File: src/rtl/bus_arbiter.sv
// Round-robin arbiter sharing one 9-bit memory/IO bus among NREQ requesters.
// Each transfer runs over two cycles: the bus is driven, then the access is acked.
module bus_arbiter #(
  parameter int unsigned NREQ = 2,
  parameter int unsigned AW   = 9,
  parameter int unsigned DW   = 9
) (
  input  logic              clock,
  input  logic              resetn,
  input  logic [NREQ-1:0]   req,
  input  logic [NREQ*AW-1:0] addr,
  input  logic [NREQ*DW-1:0] wdata,
  input  logic [NREQ-1:0]   we,
  output logic [NREQ-1:0]   gnt,
  output logic [NREQ-1:0]   ack,
  output logic [DW-1:0]     rdata,
  output logic [AW-1:0]     bus_addr,
  output logic [DW-1:0]     bus_dout,
  output logic              bus_write,
  input  logic [DW-1:0]     bus_din,
  output logic              busy
);

  localparam int unsigned IdxW = (NREQ > 1) ? $clog2(NREQ) : 1;

  typedef enum logic [1:0] {StIdle, StAccess, StRespond} state_e;

  state_e          state_q, state_d;
  logic [NREQ-1:0] gnt_q, gnt_d;
  logic [NREQ-1:0] ack_q, ack_d;
  logic [DW-1:0]   rdata_q, rdata_d;
  logic [AW-1:0]   bus_addr_q, bus_addr_d;
  logic [DW-1:0]   bus_dout_q, bus_dout_d;
  logic            bus_write_q, bus_write_d;
  logic [IdxW-1:0] last_q, last_d;
  logic [IdxW-1:0] owner_q, owner_d;

  logic [AW-1:0] addr_arr  [NREQ];
  logic [DW-1:0] wdata_arr [NREQ];

  for (genvar g = 0; g < NREQ; g++) begin : g_unpack
    assign addr_arr[g]  = addr[g*AW +: AW];
    assign wdata_arr[g] = wdata[g*DW +: DW];
  end

  logic [NREQ-1:0] cand;
  logic            win_valid;
  logic [IdxW-1:0] win_idx;

  always_comb begin
    cand = req;
    // The owner being acked cannot win again straight away.
    if (state_q == StRespond) begin
      cand = req & ~(NREQ'(1) << owner_q);
    end
    win_valid = 1'b0;
    win_idx   = '0;
    for (int unsigned i = 1; i <= NREQ; i++) begin
      if (!win_valid && cand[IdxW'((32'(last_q) + i) % NREQ)]) begin
        win_valid = 1'b1;
        win_idx   = IdxW'((32'(last_q) + i) % NREQ);
      end
    end
  end

  always_comb begin
    state_d     = state_q;
    gnt_d       = gnt_q;
    ack_d       = '0;
    rdata_d     = rdata_q;
    bus_addr_d  = bus_addr_q;
    bus_dout_d  = bus_dout_q;
    bus_write_d = 1'b0;
    last_d      = last_q;
    owner_d     = owner_q;
    unique case (state_q)
      StIdle, StRespond: begin
        state_d = StIdle;
        gnt_d   = '0;
        if (win_valid) begin
          state_d     = StAccess;
          owner_d     = win_idx;
          gnt_d       = NREQ'(1) << win_idx;
          bus_addr_d  = addr_arr[win_idx];
          bus_dout_d  = wdata_arr[win_idx];
          bus_write_d = we[win_idx];
        end
      end
      StAccess: begin
        state_d = StRespond;
        ack_d   = gnt_q;
        last_d  = owner_q;
        if (!bus_write_q) begin
          rdata_d = bus_din;
        end
      end
      default: state_d = StIdle;
    endcase
  end

  always_ff @(posedge clock or negedge resetn) begin
    if (!resetn) begin
      state_q     <= StIdle;
      gnt_q       <= '0;
      ack_q       <= '0;
      rdata_q     <= '0;
      bus_addr_q  <= '0;
      bus_dout_q  <= '0;
      bus_write_q <= 1'b0;
      last_q      <= IdxW'(NREQ - 1);
      owner_q     <= '0;
    end else begin
      state_q     <= state_d;
      gnt_q       <= gnt_d;
      ack_q       <= ack_d;
      rdata_q     <= rdata_d;
      bus_addr_q  <= bus_addr_d;
      bus_dout_q  <= bus_dout_d;
      bus_write_q <= bus_write_d;
      last_q      <= last_d;
      owner_q     <= owner_d;
    end
  end

  assign gnt       = gnt_q;
  assign ack       = ack_q;
  assign rdata     = rdata_q;
  assign bus_addr  = bus_addr_q;
  assign bus_dout  = bus_dout_q;
  assign bus_write = bus_write_q;
  assign busy      = (state_q != StIdle);

endmodule

File: config.mk
export PLATFORM = ihp-sg13g2
export DESIGN_NAME = bus_arbiter
export DESIGN_NICKNAME = d
export VERILOG_FILES = /design/src/rtl/bus_arbiter.sv
export SDC_FILE = /design/constraint.sdc
export NUM_CORES = 1
export LEC_CHECK = 0
export ABC_AREA = 1
export BUFFER_PORTS_ARGS = -buffer_cell sg13g2_buf_2
export CELL_PAD_IN_SITES_DETAIL_PLACEMENT = 0
export CELL_PAD_IN_SITES_GLOBAL_PLACEMENT = 2
export CORE_MARGIN = 20
export CORE_UTILIZATION = 27
export CTS_BUF_LIST = sg13g2_buf_8 sg13g2_buf_16
export CTS_CLUSTER_DIAMETER = 150
export DETAILED_ROUTE_END_ITERATION = 8
export GPL_ROUTABILITY_DRIVEN = 1
export HOLD_SLACK_MARGIN = 0.02
export MAX_ROUTING_LAYER = Metal4
export PLACE_DENSITY = 0.75
export SLEW_MARGIN = 20
export SYNTH_ARGS = -nofsm -noshare
export SYNTH_HDL_FRONTEND = slang
export SYNTH_SLANG_ARGS = --single-unit
File: constraint.sdc
create_clock -name clock -period 0.99 [get_ports clock]
set_input_delay 0.1485 -clock clock [delete_from_list [all_inputs] [get_ports clock]]
set_output_delay 0.1485 -clock clock [all_outputs]
set_load 0.01 [all_outputs]
File: ihp-sg13g2_excerpts/config.mk
# Some lines of ihp-sg13g2/config.mk
# The design's config.mk overrides what is set with ?=.
export DONT_USE_CELLS += \
sg13g2_lgcp_1 \
sg13g2_sighold \
sg13g2_slgcp_1 \
sg13g2_dfrbp_2
export IO_PLACER_V ?= Metal2
export IO_PLACER_H ?= Metal3
export CORE_MARGIN ?= 17.5
export PLACE_DENSITY ?= 0.65
export MIN_ROUTING_LAYER    ?= Metal2
export MAX_ROUTING_LAYER    ?= Metal5
File: ihp-sg13g2_excerpts/tech.lef
# Some lines of ihp-sg13g2/lef/sg13g2_tech.lef
LAYER Metal1
  TYPE ROUTING ;
  DIRECTION HORIZONTAL ;
  PITCH 0.42 ;
  WIDTH 0.16 ;
END Metal1
LAYER Metal2
  TYPE ROUTING ;
  DIRECTION VERTICAL ;
  PITCH 0.48 ;
  WIDTH 0.20 ;
END Metal2
LAYER Metal3
  TYPE ROUTING ;
  DIRECTION HORIZONTAL ;
  PITCH 0.42 ;
  WIDTH 0.20 ;
END Metal3
LAYER Metal4
  TYPE ROUTING ;
  DIRECTION VERTICAL ;
  PITCH 0.48 ;
  WIDTH 0.20 ;
END Metal4
LAYER Metal5
  TYPE ROUTING ;
  DIRECTION HORIZONTAL ;
  PITCH 0.42 ;
  WIDTH 0.20 ;
END Metal5
# Some lines of ihp-sg13g2/lef/sg13g2_stdcell.lef
SITE CoreSite
  CLASS CORE ;
  SIZE 0.48 BY 3.78 ;
END CoreSite
File: ihp-sg13g2_excerpts/setRC.tcl
# Some lines of ihp-sg13g2/setRC.tcl
# kohm/um and pF/um, for estimates until the routed wires are extracted.
set_layer_rc -layer Metal2 -resistance 2.53519E-03 -capacitance 1.69121E-04
set_layer_rc -layer Metal3 -resistance 1.54329E-03 -capacitance 1.82832E-04
set_layer_rc -layer Metal4 -resistance 6.31424E-04 -capacitance 1.66454E-04
set_layer_rc -layer Metal5 -resistance 6.84051E-04 -capacitance 8.57431E-05
set_wire_rc -signal -resistance 2.07259E-03 -capacitance 1.73072E-04
set_wire_rc -clock -resistance 2.48603E-03 -capacitance 1.44812E-04
File: ihp-sg13g2_excerpts/cells.lib
/* Parts of the Liberty data used for synthesis and timing (excerpt, values as in the source).
   Cells: for some kinds of gate, the type with the most instances after synthesis (run 1). It also
   covers part of the worst setup path after layout (run 1). Some of that path's arcs have their
   delay table, with only the index points near the path's slews and loads. Everything else is left
   out. */
/* ihp-sg13g2/lib/sg13g2_stdcell_typ_1p20V_25C.lib */
library (sg13g2_stdcell_typ_1p20V_25C) {
  delay_model : table_lookup;
  capacitive_load_unit (1,pf);
  leakage_power_unit : "1pW";
  time_unit : "1ns";
  voltage_unit : "1V";
  input_threshold_pct_fall : 50;
  input_threshold_pct_rise : 50;
  nom_temperature : 25;
  nom_voltage : 1.2;
  output_threshold_pct_fall : 50;
  output_threshold_pct_rise : 50;
  slew_lower_threshold_pct_fall : 20;
  slew_lower_threshold_pct_rise : 20;
  slew_upper_threshold_pct_fall : 80;
  slew_upper_threshold_pct_rise : 80;
  operating_conditions (sg13g2_stdcell_typ_1p20V_25C) {
    process : 1;
    temperature : 25;
    voltage : 1.2;
  }
  lu_table_template (TIMING_DELAY_7x7ds1) {
    variable_1 : input_net_transition;
    variable_2 : total_output_net_capacitance;
  }
  cell (sg13g2_buf_16) {
    area : 45.36;
    pin (X) {
      direction : "output";
      function : "A";
      timing () {
        related_pin : "A";
        timing_sense : positive_unate;
        timing_type : combinational;
        cell_fall (TIMING_DELAY_7x7ds1) {
          index_1 ("0.0186, 0.0966");
          index_2 ("0.001, 0.3744");
          values ( \
            "0.0631229, 0.12956", \
            "0.100157, 0.167888" \
          );
        }
      }
    }
    pin (A) {
      direction : "input";
      capacitance : 0.0170499;
    }
  }
  cell (sg13g2_buf_2) {
    area : 9.072;
    cell_leakage_power : 181.545;
    pin (X) {
      direction : "output";
      function : "A";
    }
    pin (A) {
      direction : "input";
      capacitance : 0.00261926;
    }
  }
  cell (sg13g2_dfrbpq_1) {
    area : 48.9888;
    cell_leakage_power : 510.516;
    pin (Q) {
      direction : "output";
      function : "IQ";
    }
    pin (CLK) {
      direction : "input";
      capacitance : 0.00276968;
    }
    pin (D) {
      direction : "input";
      capacitance : 0.00141962;
    }
    pin (RESET_B) {
      direction : "input";
      capacitance : 0.00508666;
    }
    ff (IQ,IQN) {
      clear : "RESET_B'";
      clocked_on : "CLK";
      next_state : "D";
    }
  }
  cell (sg13g2_dfrbpq_2) {
    area : 50.8032;
    pin (Q) {
      direction : "output";
      function : "IQ";
      timing () {
        related_pin : "CLK";
        timing_sense : non_unate;
        timing_type : rising_edge;
        cell_fall (TIMING_DELAY_7x7ds1) {
          index_1 ("0.0186, 0.0966");
          index_2 ("0.001, 0.0468");
          values ( \
            "0.166796, 0.229169", \
            "0.204373, 0.266674" \
          );
        }
      }
    }
    pin (CLK) {
      direction : "input";
      capacitance : 0.00277906;
    }
    pin (D) {
      direction : "input";
      capacitance : 0.00142328;
    }
    pin (RESET_B) {
      direction : "input";
      capacitance : 0.00513072;
    }
    ff (IQ,IQN) {
      clear : "RESET_B'";
      clocked_on : "CLK";
      next_state : "D";
    }
  }
  cell (sg13g2_inv_1) {
    area : 5.4432;
    cell_leakage_power : 63.0032;
    pin (Y) {
      direction : "output";
      function : "!(A)";
    }
    pin (A) {
      direction : "input";
      capacitance : 0.00286745;
    }
  }
  cell (sg13g2_inv_4) {
    area : 10.8864;
    pin (Y) {
      direction : "output";
      function : "!(A)";
      timing () {
        related_pin : "A";
        timing_sense : negative_unate;
        timing_type : combinational;
        cell_rise (TIMING_DELAY_7x7ds1) {
          index_1 ("0.0186, 0.0966, 0.174");
          index_2 ("0.001, 0.0936");
          values ( \
            "0.01671, 0.0844096", \
            "0.031066, 0.126824", \
            "0.0379709, 0.16034" \
          );
        }
      }
    }
    pin (A) {
      direction : "input";
      capacitance : 0.0112211;
    }
  }
  cell (sg13g2_mux2_1) {
    area : 18.144;
    cell_leakage_power : 246.339;
    pin (X) {
      direction : "output";
      function : "(!S*A0)+(S*A1)";
    }
    pin (A0) {
      direction : "input";
      capacitance : 0.00278055;
    }
    pin (A1) {
      direction : "input";
      capacitance : 0.00288461;
    }
    pin (S) {
      direction : "input";
      capacitance : 0.00505031;
    }
  }
  cell (sg13g2_nand2_1) {
    area : 7.2576;
    cell_leakage_power : 81.2456;
    pin (Y) {
      direction : "output";
      function : "!(A*B)";
    }
    pin (A) {
      direction : "input";
      capacitance : 0.00288593;
    }
    pin (B) {
      direction : "input";
      capacitance : 0.00297812;
    }
  }
  cell (sg13g2_nand2_2) {
    area : 10.8864;
    pin (Y) {
      direction : "output";
      function : "!(A*B)";
      timing () {
        related_pin : "A";
        timing_sense : negative_unate;
        timing_type : combinational;
        cell_rise (TIMING_DELAY_7x7ds1) {
          index_1 ("0.0186, 0.0966");
          index_2 ("0.001, 0.0468");
          values ( \
            "0.0204448, 0.0866931", \
            "0.0389719, 0.129352" \
          );
        }
      }
    }
    pin (A) {
      direction : "input";
      capacitance : 0.00559162;
    }
    pin (B) {
      direction : "input";
      capacitance : 0.00571313;
    }
  }
  cell (sg13g2_nor2_2) {
    area : 10.8864;
    pin (Y) {
      direction : "output";
      function : "!(A+B)";
      timing () {
        related_pin : "A";
        timing_sense : negative_unate;
        timing_type : combinational;
        cell_fall (TIMING_DELAY_7x7ds1) {
          index_1 ("0.0186, 0.0966");
          index_2 ("0.001, 0.0234");
          values ( \
            "0.0236448, 0.0508169", \
            "0.0488899, 0.091966" \
          );
        }
      }
    }
    pin (A) {
      direction : "input";
      capacitance : 0.00580332;
    }
    pin (B) {
      direction : "input";
      capacitance : 0.00560432;
    }
  }
}
* Use of the excerpt's cells after synthesis (run 1)
Cells by type:
- nand2_1 | count 42, total area 304.8 um^2
- inv_1 | count 40, total area 217.7 um^2
- dfrbpq_1 | count 36, total area 1763.6 um^2
- nand2_2 | count 19, total area 206.8 um^2
- mux2_1 | count 9, total area 163.3 um^2
- buf_2 | count 7, total area 63.5 um^2
- inv_4 | count 1, total area 10.9 um^2
- other types (9) | count 59, total area 567.9 um^2
- total | count 213, total area 3298.6 um^2

* Worst setup path after layout (run 1), arc by arc
Loads are pin plus wire capacitance. Wire resistance can move a delay away from a plain table lookup.
Launch: path kind reg-to-reg, launch clock arrival 0.1682 ns
Arcs:
- dfrbpq_2 | arc CLK->Q, edge in and out rise->fall, wire delay to the input 0.0000 ns, input transition 0.0253 ns, fanout 3, output load 0.0193 pF, arc delay 0.1948 ns
- inv_4 | arc A->Y, edge in and out fall->rise, wire delay to the input 0.0002 ns, input transition 0.0422 ns, fanout 2, output load 0.0130 pF, arc delay 0.0309 ns
- nor2_2 | arc A->Y, edge in and out rise->fall, wire delay to the input 0.0001 ns, input transition 0.0243 ns, fanout 1, output load 0.0044 pF, arc delay 0.0298 ns
- nand2_1 | arc A->Y, edge in and out fall->rise, wire delay to the input 0.0000 ns, input transition 0.0225 ns, fanout 1, output load 0.0064 pF, arc delay 0.0395 ns
- nand2_2 | arc A->Y, edge in and out rise->fall, wire delay to the input 0.0000 ns, input transition 0.0397 ns, fanout 2, output load 0.0187 pF, arc delay 0.0743 ns
- inv_4 | arc A->Y, edge in and out fall->rise, wire delay to the input 0.0002 ns, input transition 0.0679 ns, fanout 4, output load 0.0276 pF, arc delay 0.0502 ns
- nand2_2 | arc B->Y, edge in and out rise->fall, wire delay to the input 0.0001 ns, input transition 0.0423 ns, fanout 2, output load 0.0178 pF, arc delay 0.0787 ns
- buf_8 | arc A->X, edge in and out fall->fall, wire delay to the input 0.0001 ns, input transition 0.0692 ns, fanout 3, output load 0.0432 pF, arc delay 0.1018 ns
- buf_16 | arc A->X, edge in and out fall->fall, wire delay to the input 0.0011 ns, input transition 0.0321 ns, fanout 7, output load 0.0474 pF, arc delay 0.0776 ns
- nand2_2 | arc A->Y, edge in and out fall->rise, wire delay to the input 0.0010 ns, input transition 0.0248 ns, fanout 1, output load 0.0046 pF, arc delay 0.0272 ns
- nand3_1 | arc A->Y, edge in and out rise->fall, wire delay to the input 0.0000 ns, input transition 0.0243 ns, fanout 1, output load 0.0046 pF, arc delay 0.0676 ns
- nand2_1 | arc A->Y, edge in and out fall->rise, wire delay to the input 0.0001 ns, input transition 0.0638 ns, fanout 1, output load 0.0023 pF, arc delay 0.0394 ns
At the end point: data arrival time 0.9830 ns, required time 1.0443 ns, slack 0.0613 ns

==> results of run 1 <==
[final timing paths]
check | from | endpoint | cells past startpoint
worst min register to register | bus_addr[4] | bus_addr[4] | 2
worst min-delay path | bus_din[4] | rdata[4] | 2
max in group asynchronous | resetn | rdata[4] | 2
min in group asynchronous | resetn | state_q[1] | 1
worst max register to register | state_q[1] | bus_addr[6] | 11
worst max-delay path | state_q[1] | bus_addr[6] | 11
[synthesized netlist by cell type (2+ instances only)]
library cell / n
mux2_1: 9
dfrbpq_1: 36
buf_2: 7
o21ai_1: 3
inv_2: 4
nand2_1: 42
nor2_1: 6
nand3_1: 38
inv_1: 40
a21oi_1: 2
buf_8: 3
nand2_2: 19
[stage by stage]
stage | instance area, um^2 | util (%) | std cells | setup WS, ns
5_1_grt | 4690 | 40.3 | 336 | -0.0209
4_1_cts | 4530 | 39.0 | 333 | 0.00914
3_5_place_dp | 4220 | 36.3 | 318 | -0.0518
2_1_floorplan | 3300 | - | 213 | 0.0765
6_report | 4690 | 40.3 | 336 | 0.0613
3_3_place_gp | 4220 | 36.3 | 318 | -0.0125
[power groups by stage]
stage	sequential, uW	clock (uW)	combinational, uW
global route	3210	1140	2320
CTS	3150	1100	1990
finish	3150	1070	2090
detailed placement	3150	0	1910
floorplan	3250	0	895
global placement	3140	0	1920
[kinds of logic (layout without fill, tap and decap cells)]
family	count (synthesis)	after routing
flops	36	36
mux	9	9
simple gates	108	108
buf+inv	55	178
compound gates	5	5
[worst max-delay path, cell delays in order (launching register included)]
cell      delay [ns]
dfrbpq_2        0.19
inv_4           0.03
nor2_2          0.03
nand2_1         0.04
nand2_2         0.07
inv_4           0.05
nand2_2         0.08
buf_8           0.10
buf_16          0.08
nand2_2         0.03
nand3_1         0.07
nand2_1         0.04
[registers in the layout (all words and copies together) (netlist names)]
signal / count
bus_addr: 9
bus_dout: 9
rdata: 9
ack: 2
gnt: 2
state_q: 2
bus_write: 1
last_q: 1
owner_q: 1
[per-layer routing]
metal | vias up | global-route usage [%] | wire length, um
Metal5 | - | - | 0
Metal4 | 0 | 0 | 3
Metal3 | 2 | 7.38 | 3260
Metal2 | 652 | 12.8 | 4600
Metal1 | 924 | - | -
[layout by cell type, fill, tap and decap left out, types with 2 or more instances in the layout]
cell type | netlist | routed
buf_16 | 0 | 2
nor2_1 | 6 | 4
dfrbpq_1 | 36 | 33
o21ai_1 | 3 | 3
nor2_2 | 0 | 2
inv_4 | 1 | 3
buf_1 | 0 | 19
nand2_2 | 19 | 20
buf_4 | 0 | 4
nand2_1 | 42 | 41
nand3_1 | 38 | 38
buf_8 | 3 | 17
inv_1 | 40 | 43
inv_2 | 4 | 3
buf_2 | 7 | 87
mux2_1 | 9 | 9
dfrbpq_2 | 0 | 3
[area by class of cell]
class	count	area [um^2]
Sequential cell	36	1770
Clock buffer	9	212
Multi-Input combinational cell	122	1160
Inverter	45	267
Timing Repair Buffer	120	1260
Fill cell	778	6940
Clock inverter	4	21.8
[timing repair]
action,in CTS,in global routing
pin swaps,1,4
setup buffers,2,3
setup endpoints to repair,19,22
gates resized for setup,9,18
==> out/metrics.cfg, run 1 <==
[synth]
yosys.area.top_type=dfrbpq_1
yosys_warnings=1
synth_comb_area_leader=simple AND/OR/NAND/NOR gates
avgSynthCellArea_um2=15.5
syn_area_mm2=0.00330
synth.net_count=264
synth_cell_type_count=16
postSynthCellCount=213
synth_compound_area_share_pct=1.38
synth_xor_area_share_pct=0
ys.flop_type=dfrbpq_1
synthSimpleGateAreaFrac_pct=28.3
yosysTopAreaCellShare_pct=53.5
yosys_register_bits=36
ys_seq_area_share_pct=53.5
synthMuxAreaShare_pct=4.95
synthTopCellsByArea=dfrbpq_1 53%, nand3_1 10%, nand2_1 9.2%, inv_1 6.6%, nand2_2 6.3%

[global_route]
grt_pass1_wl_um=11800
grt.total_usage_pct=6.79
antenna_found_initial=0
grt_pass1_vias=1827
overflow=0
grt_max_degree=9

[cts]
clock_path_buffers=2
cts_tree=built
clk_latency_ns=0.17
path_clk_slew_ns=0.03
ctsHoldBuffers=0
clock_sinks=36
cts_buffers=9
root_buffer=buf_8
cts_max_level=3

[drt]
vias=1578
drt_wl_total_um=7870
first_pass_iters=4
drtAntennaViolNets=0
routedWlPerCell_um=23.4
drt_iter0_markers=44
vias_per_cell=4.70
drc=0

[pwr]
power_density_mw_per_mm2=1340
p_leak_uw=0.458
switchingPower_uw=1600
p_sw_share_pct=25.4
max-vdd-ir-drop_uv=8920
power.share.clock_pct=17.0
power.total_uw=6310
power.internal_uw=4710
combPwrFrac_pct=33.1
power_frac_seq_pct=49.9

[sta]
final-setup-viol-count=0
relSlewSlack_pct=90.6
finalSetupTns_ns=0
drv_fanout=0
min_period_ns=0.929
finClkSkew_ns=0.00195
fin_crit_sh_pct=93.8
max_freq_mhz=1080
finalHoldViolCount=0
hold_ws_ns=0.171
grt_setup_unrepaired=true
worst-slew-pin-transition_ns=0.235
finalMaxSlewViolations=0

[place]
hpwl_um=6580
port_buffers=83
place_congestion=0.668

[finish]
nNetsFinal=385
drive_gt1_share_pct=42.6
num_antenna_cells=0
syn2layout_area_growth_pct=42.3

[worst_setup_path]
criticalPathCategory=register to register
worst_setup_path_start_kind=register
r2r_slack_ns=0.06
critPathCaptureType=register
critPathArrivalTime_ns=0.98
crit_required_ns=1.04
critPathMaxFanout=7

[worst_hold_path]
hold_class=input pin to register

[floorplanning]
pin_count=84
core-area_mm2=0.0116
dieArea_mm2=0.0227
tap_cells=0
row_count=28
die_x_um=151
die_y_um=151
initial_core_util_pct=28.4

[job]
cap_violations=0

[outcome]
outcome=complete, no violations

No activity file was read; power rests on OpenSTA's default activity.
==> inputs of run 2 (changes only) <==
--- a/config.mk
+++ b/config.mk
@@ -9,6 +9,7 @@
 export BUFFER_PORTS_ARGS = -buffer_cell sg13g2_buf_2
 export CELL_PAD_IN_SITES_DETAIL_PLACEMENT = 0
 export CELL_PAD_IN_SITES_GLOBAL_PLACEMENT = 2
+export CORE_ASPECT_RATIO = 0.7
 export CORE_MARGIN = 20
 export CORE_UTILIZATION = 27
 export CTS_BUF_LIST = sg13g2_buf_8 sg13g2_buf_16
==> constraint.sdc (replaced) <==
create_clock -name clock -period 0.99 [get_ports clock]
set_input_delay 0.1485 -clock clock [delete_from_list [all_inputs] [get_ports clock]]
set_output_delay 0.1485 -clock clock [all_outputs]
set_load 0.1 [all_outputs]
==> run 2 against run 1 <==
Die area rose by 0.62%. Hold slack got worse by 0.0069 ns. Global-route usage barely moved. Count of clock-buffer cells in the layout did not move. Cell area fell by 1.7%. Non-clock buffer count fell by 1. Flip-flop and latch count did not move. Critical path depth fell by 1. Total power rose by 32%.
==> out/metrics.cfg, run 2 (synthesis gave the netlist of run 1 again) <==
[worst_setup_path]
crit_top_cell=nand2_1
rr_startpoint=state_q[0]
worst_setup_path_start_kind=register
reg2reg_to=bus_dout[2]
crit_chain=nor2_1, nand2_1, nand2_1, inv_2, nand2_2, buf_4, buf_8, nand2_2, nand3_1, nand2_1
critPathCaptureType=register
path_depth=10
criticalPathCategory=register to register
r2r_slack_ns=0.02
worstRegToRegCells=10
critPathBufInv=3
crit_family=simple AND/OR/NAND/NOR gates
critPathMaxFanout=5
slowest_stage=dfrbpq_2
crit_required_ns=1.04
slowest_delay_ns=0.21
critPathArrivalTime_ns=1.02

[global_route]
grt_pass1_wl_um=12000
grt_pass1_vias=1795
grt.total_usage_pct=6.82
overflow=0
antenna_found_initial=0
grt_max_degree=9

[finish]
final_cell_mix=93 x buf_2, 45 x inv_1, 42 x nand2_1, 38 x nand3_1, 34 x dfrbpq_1
multi_input_area_mm2=0.00116
final_common_cell=buf_2
nNetsFinal=384
postLayoutCellArea_mm2=0.00461
drive_gt1_share_pct=42.6
ff_latch_area_mm2=0.00177
nFillCells=766
syn2layout_area_growth_pct=39.8
num_antenna_cells=0

[place]
hpwl_um=6780
port_buffers=83
place_congestion=0.674
dp_slack_ns=-0.0392
placed_area_mm2=0.00423

[pwr]
max-vdd-ir-drop_uv=16200
p_leak_uw=0.450
power_density_mw_per_mm2=1810

[sta]
fin_ws_ns=0.0182
finalMaxSlewViolations=0
hold_ws_ns=0.164
finClkSkew_ns=0.00349
relSlewSlack_pct=90.8
finalSetupTns_ns=0
final-setup-viol-count=0
fin_crit_sh_pct=98.2
min_period_ns=0.972
worst-slew-pin-transition_ns=0.231
max_freq_mhz=1030
finalHoldViolCount=0
grt_setup_unrepaired=true
drv_fanout=0

[cts]
cts_tree=built
clock_sinks=36
clk_latency_ns=0.17
clock_path_buffers=2
root_buffer=buf_8
cts_buffers=9
cts_max_level=3
path_clk_slew_ns=0.03

[drt]
drtAntennaViolNets=0
drt_iter0_markers=54
first_pass_iters=4
vias=1589
routedWlPerCell_um=24.1
drc=0
vias_per_cell=4.70
drt_wl_total_um=8140

[floorplanning]
core-area_mm2=0.0114
die_x_um=172
initial_core_util_pct=28.8
die_y_um=132
tap_cells=0
pin_count=84
row_count=23
dieArea_mm2=0.0228

[worst_hold_path]
hold_class=input pin to register
min_delay_path_depth=3
min_to=bus_write
min-delay-start=we[0]

[job]
cap_violations=0

[outcome]
outcome=complete, no violations

run 2: how the worst max path moves through the flow:
stage	endpoint	start	slack, ns
6_report	bus_dout[2]	state_q[0]	0.02
2_1_floorplan	bus_write	state_q[0]	0.08
5_1_grt	bus_dout[2]	state_q[0]	-0.07
3_5_place_dp	bus_addr[5]	state_q[0]	-0.04
3_3_place_gp	bus_dout[5]	state_q[0]	-0.02
4_1_cts	bus_write	state_q[0]	-0.01
run 2: layer usage:
layer   routed length (um)  global-route usage, %  vias to the layer above
Metal1                   -                      -                      923
Metal5                   0                      -                        -
Metal4                  75                      0                        0
Metal3                4180                   9.16                       14
Metal2                3880                   10.7                      652
run 2: worst reg2reg max path, stage by stage (launching register included):
cell and delay [ns]:
dfrbpq_2 0.21, nor2_1 0.05, nand2_1 0.04, nand2_1 0.09, inv_2 0.07, nand2_2 0.07
buf_4 0.10, buf_8 0.08, nand2_2 0.03, nand3_1 0.07, nand2_1 0.05
run 2: report_power, final:
part           total (uW)  switching [uW]  internal (uW)
clock network        1090             401            687
registers            3150             224           2920
logic                4100            3030           1070
run 2: cell type report:
class / instances / area share, %
multi-input combinational: 122 / 25.1
clock buffer: 9 / 4.60
timing repair buffer: 119 / 25.5
clock inverter: 7 / 0.826
inverter: 45 / 5.66
sequential: 36 / 38.3
run 2: through the flow:
stage / std cells / util (%) / power (uW)
2_1_floorplan: 213 / - / 6190
4_1_cts: 332 / 39.4 / 8330
3_3_place_gp: 315 / 37.0 / 7180
3_5_place_dp: 315 / 37.0 / 7200
6_report: 338 / 40.3 / 8330
5_1_grt: 338 / 40.3 / 8680
run 2: what timing repair did:
action / CTS / global route
hold buffers: 0 / 0
gates resized for setup: 4 / 13
pin swaps: 0 / 4
endpoints found under the setup margin: 19 / 22
setup buffers: 1 / 6
==> inputs of run 3 (changes only) <==
--- a/config.mk
+++ b/config.mk
@@ -19,6 +19,7 @@
 export HOLD_SLACK_MARGIN = 0.02
 export MAX_ROUTING_LAYER = Metal4
 export PLACE_DENSITY = 0.75
+export RECOVER_POWER = 50
 export SLEW_MARGIN = 20
 export SYNTH_ARGS = -nofsm -noshare
 export SYNTH_HDL_FRONTEND = slang
==> run 3 against run 2 <==
Core utilization is 0.21 points lower. Highest routed layer unchanged. Clock skew hardly changed. Combinational power hardly changed. Global-route usage stayed put. Cell area is 0.51% lower. Flip-flop and latch count stayed put. Critical path type unchanged. Hold slack hardly changed. Setup slack hardly changed. Largest cell class unchanged. Count of clock-buffer cells in the layout stayed put. First-iteration DRC count stayed put.
==> out/metrics.cfg, run 3 (synthesis gave the netlist of run 1 again) <==
[outcome]
outcome=complete, no violations

[floorplanning]
tap_cells=0
row_count=23
core-area_mm2=0.0114
initial_core_util_pct=28.8
die_y_um=132
die_x_um=172
pin_count=84
dieArea_mm2=0.0228

[worst_setup_path]
slowest_stage=dfrbpq_2
worstRegToRegCells=10
crit_chain=nor2_1, nand2_1, nand2_1, inv_2, nand2_2, buf_4, buf_8, nand2_2, nand3_1, nand2_1
critPathBufInv=3
crit_family=simple AND/OR/NAND/NOR gates
critPathArrivalTime_ns=1.02
critPathCaptureType=register
critPathMaxFanout=5
crit_required_ns=1.04
slowest_delay_ns=0.21
crit_top_cell=nand2_1
worst_setup_path_start_kind=register
path_depth=10
criticalPathCategory=register to register

[global_route]
antenna_found_initial=0
grt_max_degree=9
grt_pass1_wl_um=12000
grt_pass1_vias=1795
grt.total_usage_pct=6.82
overflow=0

[cts]
clock_path_buffers=2
cts_buffers=9
clock_sinks=36
root_buffer=buf_8
clk_latency_ns=0.17
cts_max_level=3
path_clk_slew_ns=0.03
cts_tree=built

[pwr]
max-vdd-ir-drop_uv=21000
power_density_mw_per_mm2=1810
p_leak_uw=0.450

[place]
dp_slack_ns=-0.0392
dp_cells=315
place_congestion=0.674
port_buffers=83
hpwl_um=6780

[drt]
vias_per_cell=4.70
drt_wl_total_um=8120
drc=0
drt_iter0_markers=54
wl_metal2_um=3880
routedWlPerCell_um=24.0
first_pass_iters=4
vias=1590
drtAntennaViolNets=0
route.metal4.wl_um=75
metal3RoutedLength_um=4170

[finish]
syn2layout_area_growth_pct=39.1
final_cell_mix=89 x buf_2, 45 x inv_1, 42 x nand2_1, 38 x nand3_1, 34 x dfrbpq_1
num_antenna_cells=0
drive_gt1_share_pct=41.1
final_common_cell=buf_2
nNetsFinal=384
finalNonFillerCells=338

[sta]
finalMaxSlewViolations=0
grt_setup_unrepaired=true
drv_fanout=0
min_period_ns=0.972
finalHoldViolCount=0
final-setup-viol-count=0
fin_ws_ns=0.0182
worst-slew-pin-transition_ns=0.433
max_freq_mhz=1030
fin_crit_sh_pct=98.2
finClkSkew_ns=0.00349
relSlewSlack_pct=82.7

[worst_hold_path]
hold_class=input pin to register
min_delay_path_depth=3

[job]
cap_violations=0

-- run 3: metrics by stage --
stage	total power, uW	area (um^2)	hold WS, ns	TNS, ns	util [%]
6_report	8310	4590	0.164	0	40.1
5_1_grt	8670	4590	0.170	-0.780	40.1
4_1_cts	8330	4510	0.168	-0.0201	39.4
3_5_place_dp	7200	4230	0.283	-0.496	37.0
3_3_place_gp	7180	4230	0.282	-0.155	37.0
2_1_floorplan	6190	3300	0.246	0	-
-- run 3: worst register-to-register path: cells and delay by family (launching register included) --
kind                   cells  stage delay, ns
buffers and inverters      3            0.25
flip-flops                 1            0.21
AND/OR/NAND/NOR            7            0.40
-- run 3: final cells by class --
class	count	area (um^2)
Timing Repair Buffer	119	1150
Sequential cell	36	1770
Clock buffer	9	212
Inverter	45	261
Multi-Input combinational cell	122	1160
Clock inverter	7	38.1
Fill cell	770	6850
-- run 3: final timing paths --
check | startpoint | end | slack (ns)
max in group asynchronous | resetn | rdata[7] | 0.30
setup reg to reg | state_q[0] | bus_dout[2] | 0.02
hold / removal | we[0] | bus_write | 0.16
min in group asynchronous | resetn | bus_addr[3] | 0.31
hold reg to reg | bus_dout[1] | bus_dout[1] | 0.29
setup / recovery | state_q[0] | bus_dout[2] | 0.02
-- run 3: power by group --
part | switching (uW) | internal [uW] | total (uW)
logic | 3030 | 1050 | 4080
clock network | 401 | 687 | 1090
registers | 224 | 2920 | 3140
-- run 3: layer usage --
| metal | part of all wire [%] | global-route usage [%] |
|---|---|---|
| Metal2 | 48 | 10.7 |
| Metal3 | 51 | 9.16 |
| Metal4 | 0.92 | 0 |
| Metal5 | 0 | - |
-- run 3: timing repair --
item,4_1_cts,5_1_grt
setup endpoints to repair,19,22
cloned,0,0
setup buffers,1,6
hold endpoints to repair,0,0
hold buffers,0,0
gates resized for setup,4,13
pin swaps,0,4
